===== config.mk =====
export PLATFORM = asap7
export DESIGN_NAME = reg_file_sb
export DESIGN_NICKNAME = d
export VERILOG_FILES = /design/src/rtl/reg_file_sb.sv
export SDC_FILE = /design/constraint.sdc
export NUM_CORES = 2
export LEC_CHECK = 0
export BUFFER_PORTS_ARGS = -buffer_cell BUFx2_ASAP7_75t_R
export CAP_MARGIN = 20
export CORE_MARGIN = 1
export CORE_UTILIZATION = 65
export CORNER = TC
export CTS_CLUSTER_SIZE = 12
export DETAILED_ROUTE_END_ITERATION = 8
export PLACE_DENSITY_LB_ADDON = 0.25
export SYNTH_ARGS = -nofsm -noshare
export SYNTH_HDL_FRONTEND = slang
export SYNTH_SLANG_ARGS = --single-unit

===== constraint.sdc =====
# times in ps, capacitances in fF
create_clock -name clk -period 7190 [get_ports clk]
set_clock_uncertainty 5 [all_clocks]
set_input_delay 1438 -clock clk [delete_from_list [all_inputs] [get_ports clk]]
set_output_delay 1438 -clock clk [all_outputs]
set_load 5 [all_outputs]

===== src/rtl/reg_file_sb.sv =====
// Register file with a per-register busy scoreboard for tracking in-flight producers.
// Reads are combinational, with write-through bypass. A count of pending reservations is kept.
module reg_file_sb #(
    parameter int DATA_W  = 32,
    parameter int ADDR_W  = 5,
    parameter int RST_IDX = 20,
    parameter int RST_VAL = 10,
    parameter bit ZERO_R0 = 1'b0
) (
    input  logic              clk,
    input  logic              rst,
    input  logic              we,
    input  logic [ADDR_W-1:0] waddr,
    input  logic [DATA_W-1:0] wdata,
    input  logic [ADDR_W-1:0] raddr_a,
    input  logic [ADDR_W-1:0] raddr_b,
    output logic [DATA_W-1:0] rdata_a,
    output logic [DATA_W-1:0] rdata_b,
    output logic              busy_a,
    output logic              busy_b,
    input  logic              rsv_en,
    input  logic [ADDR_W-1:0] rsv_addr,
    output logic [ADDR_W:0]   pend_cnt,
    output logic              idle,
    input  logic [ADDR_W-1:0] taddr,
    output logic [DATA_W-1:0] tdata
);

    localparam int DEPTH = 1 << ADDR_W;
    localparam logic [ADDR_W:0] CNT_MAX = ZERO_R0 ? (ADDR_W+1)'(DEPTH - 1)
                                                  : (ADDR_W+1)'(DEPTH);

    logic [DATA_W-1:0] mem [DEPTH];
    logic [DEPTH-1:0]  busy;
    logic [ADDR_W:0]   pendCnt;
    logic [ADDR_W:0]   pendNext;
    logic              wrValid;
    logic              rsvValid;
    logic              incCnt;
    logic              decCnt;
    logic              bypassA;
    logic              bypassB;

    assign wrValid  = we && !(ZERO_R0 && (waddr == '0));
    assign rsvValid = rsv_en && !(ZERO_R0 && (rsv_addr == '0));

    // A same-edge reserve of the written register keeps it busy, so no decrement then.
    assign incCnt = rsvValid && !busy[rsv_addr];
    assign decCnt = wrValid && busy[waddr] && !(rsvValid && (rsv_addr == waddr));

    always_comb begin
        pendNext = pendCnt;
        if (incCnt && !decCnt && (pendCnt != CNT_MAX)) begin
            pendNext = pendCnt + 1'b1;
        end else if (decCnt && !incCnt && (pendCnt != '0)) begin
            pendNext = pendCnt - 1'b1;
        end
    end

    always_ff @(posedge clk or posedge rst) begin
        if (rst) begin
            for (int i = 0; i < DEPTH; i++) begin
                mem[i] <= (i == RST_IDX) ? DATA_W'(RST_VAL) : '0;
            end
            busy    <= '0;
            pendCnt <= '0;
        end else begin
            if (wrValid) begin
                mem[waddr]  <= wdata;
                busy[waddr] <= 1'b0;
            end
            // Placed after the clear so a new producer wins on the same register.
            if (rsvValid) begin
                busy[rsv_addr] <= 1'b1;
            end
            pendCnt <= pendNext;
        end
    end

    assign bypassA = wrValid && (waddr == raddr_a);
    assign bypassB = wrValid && (waddr == raddr_b);

    assign rdata_a = bypassA ? wdata : ((ZERO_R0 && (raddr_a == '0)) ? '0 : mem[raddr_a]);
    assign rdata_b = bypassB ? wdata : ((ZERO_R0 && (raddr_b == '0)) ? '0 : mem[raddr_b]);
    assign tdata   = (ZERO_R0 && (taddr == '0)) ? '0 : mem[taddr];

    assign busy_a = busy[raddr_a] && !bypassA;
    assign busy_b = busy[raddr_b] && !bypassB;

    assign pend_cnt = pendCnt;
    assign idle     = (pendCnt == '0);

endmodule


==> key figures <==
Logic synthesis
  • XOR/XNOR share of the synthesized area: 0.00205
  • Cell area after synthesis: 1190 sq um
  • Dominant synthesized flop cell: DFFASRHQNx1
  • Seq cells post-synth: 1,062
  • Leading area contributor after synthesis: DFFASRHQNx1
  • Largest family of logic cells by synthesized area: compound AO/OA/AOI/OAI gates
  • Post-synthesis simple-gate area fraction: 0.226
  • Cell count after synthesis: 9,813
  • Syn Area/Cell: 0.121 sq um
  • Yosys top cell area share: 0.339
  • Post-synthesis sequential area ratio: 0.339
  • Main area contributors after synthesis: DFFASRHQNx1 (34%), OA211x2 (15%), NAND2x1 (13%)
  • Async SR Flop Fraction: 1.00
  • Post-synthesis compound-gate area fraction: 0.342
  • Synth cell types: 34
  • Adder-Cell Fraction of Synth Area: 0
  • Synth warn: 1

Timing
  • RSZ-0062 raised after global routing: false
  • Slew Limit Fails: 14
  • Tightest slew margin relative to the limit: -0.0205
  • Worst-Margin Slew: 327 ps
  • Hold slack: 58.2 ps
  • Setup TNS: 0 ps
  • Final worst-path cycle share: 0.512
  • Minimum clock period: 3680 ps
  • Fin worst setup slack: 3510 ps
  • Final setup fails: 0
  • Final hold violations: 0
  • Max frequency: roughly 270 MHz

Setup path
  • Kind of critical path: primary input to output port
  • Crit-path max FO: 92
  • CP max stage cell: BUFx3
  • Worst EP required: about 5700 ps
  • Slowest stage delay, CP: 105 ps
  • Critical Path Start Type: primary input
  • CP endpoint kind: output port
  • Reg2reg end: pend_cnt[2]$_DFFE_PP0P_
  • Critical Path Most Common Cell: BUFx3
  • Critical path, cell by cell: BUFx8, BUFx3, BUFx3, BUFx6f, BUFx3, NAND2x1, OA211x2, OR3x1, OA211x2, OR3x1, AO21x1, OA21x2, BUFx2
  • Reg-to-Reg Start: busy[3]$_DFF_PP0_
  • Arrival time worst endpoint: 2237 ps
  • Reg-to-reg slack, setup: 6775 ps
  • R2R cell count: 9

Final layout
  • Number of antenna diodes: 0
  • Commonest non-fill, non-tap cells in the layout: NAND2x1 (1,716), OA211x2 (1,538), AO21x1 (1,187), OA21x2 (1,111)
  • Area growth from synthesis to layout: 4.52%
  • Fin cells: 10,600
  • Share of cells above drive strength 1: 0.329
  • Commonest non-fill, non-tap cell in the layout: NAND2x1
  • Finished Core Util: 0.682
  • Final-stage net count: 10,300
  • Final instance area: 1240 sq um

GRT
  • Vias in the first global route: 88,000
  • Gr ovfl total: 0
  • Largest net degree at the start of global routing: roughly 170
  • GR Util All Layers: 0.239
  • First-pass GRT wire length: 57,700 um

Floorplanning
  • Die area: 2000 sq um
  • Initial Util: 0.653
  • Row count: 158
  • Core area: 1820 sq um
  • Die Y: 44.8 um
  • Die span in x: 44.8 um
  • Io pins: approximately 170

Min path
  • Hold wc startpoint: pend_cnt[5]$_DFFE_PP0P_
  • Worst hold stages: 1
  • WHS Endpoint: pend_cnt[5]$_DFFE_PP0P_
  • Tightest Hold Check Type: register to register

Placed design
  • DP Cell Count: approximately 11,000
  • Detailed placement HPWL: 22,500 um
  • Gpl congestion: 0.635
  • Placed Area: 1200 sq um
  • Setup WS pre-CTS: approximately 3600 ps
  • Port Buf Inserts: 165

Power and ir drop
  • Sw frac: 0.321
  • P per Cell Area: between 500 and 600 nW/um^2
  • Reg power frac: 0.350
  • Pwr Total: 717 uW
  • Worst VDD drop: approximately 0.42 mV
  • Leakage power: 874 nW
  • Internal power: 486 uW
  • Clock network power share: 0.289
  • Gate power share: 0.362
  • Sw power: 230 uW

Detailed routing
  • Initial DRC count: 4,079
  • DR WL/cell: 3.93 um
  • DRT Wirelength: 41,700 um
  • Pre-antenna DRT Iters: 8
  • Remaining DRCs: 0
  • Number of vias per cell: 10.0
  • Total number of vias: 106,000
  • Antenna viol nets, final: 0

Clock tree
  • CTS Sinks: 1,062
  • CTS Buffer Depth: 3
  • Post-CTS sizing: 0
  • Worst-skew pair later-pin latency: around 100 ps
  • TritonCTS clock tree: built
  • Clock Tree Root: BUFx16f
  • CTS H-tree depth: 3
  • Clock transition at the registers of the reported paths: 12 ps
  • Post-CTS Setup Bufs: 0
  • Cts bufs inserted: 98
  • # hold bufs at CTS: 0

Run
  • Max-capacitance violation count: 0

Run status
  • Failing checks: max-slew violations
  • Status: finished with violations
==> worst max-delay path, delay by kind of cell <==
family,cells,cell delay [ps]
AO/OA/AOI/OAI,4,128
AND/OR/NAND/NOR,3,77
buffers and inverters,6,427
==> synth_stat cells, types with 2 or more instances <==
cell type and n:
AO32x1 25, OR5x1 5, AND2x2 117, NAND2x1 1716
AND4x1 9, AND3x1 226, BUFx3 3, OAI22x1 4
OAI21x1 16, OA211x2 1538, AOI21x1 31, XOR2x2 8
XNOR2x2 5, OA21x2 1111, NOR3x1 4, OR3x1 687
AO21x1 1187, AND3x2 2, BUFx6f 4, AO22x1 2
DFFASRHQNx1 1062, OR2x2 127, OR4x1 4, NOR2x1 172
XNOR2x1 2, BUFx2 1077, INVx1 662
==> power by group through the flow <==
stage / Clock, mW / Combinational, mW / Sequential (mW)
finish: 0.207 / 0.259 / 0.251
global route: 0.211 / 0.266 / 0.253
CTS: 0.205 / 0.253 / 0.250
detailed placement: 0 / 0.252 / 0.253
global placement: 0 / 0.249 / 0.252
floorplan: 0 / 0.226 / 0.258
==> flip-flops by register name, indices dropped and copies added (netlist names) <==
register and flops:
mem 1024, pend_cnt 6, busy 32
==> metal layers <==
metal | up-vias | global-route usage | wire length, um
M1 | 33900 | - | -
M2 | 55900 | 0.512 | 9580
M3 | 14700 | 0.468 | 19100
M4 | 1880 | 0.121 | 10300
M5 | 167 | 0.0804 | 2490
M6 | 10 | 0.00333 | 184
M7 | - | 0.00157 | 32
==> worst max path at each step <==
stage	from	cells after the start	endpoint
finish	raddr_b[1]	13	rdata_b[25]
global route	raddr_b[1]	13	rdata_b[21]
CTS	raddr_b[1]	13	rdata_b[21]
detailed placement	raddr_b[1]	13	rdata_b[21]
global placement	raddr_b[1]	13	rdata_b[21]
floorplan	rst	1	mem[353]$_DFFE_PP1P_
==> area by class of cell <==
type                    count  area [sq um]
inverters                 664          29.7
clock inverters             3         0.394
fillers                  9551           579
repair buffers            335          31.4
flip-flops and latches   1062           403
clock buffers             101          43.1
multi-input cells        7001           678
tie cells                1062          46.5
well taps                 396          11.5
==> cells by family (layout without fill, tap and decap cells) <==
logic type,count (synthesis),after routing
AO/OA/AOI/OAI,3916,3916
AND/OR/NAND/NOR,3070,3070
buffers and inverters,1749,1103
flip-flops,1062,1062
XOR/XNOR,15,15
other,1,1062
No activity file was read; power rests on OpenSTA's default activity.
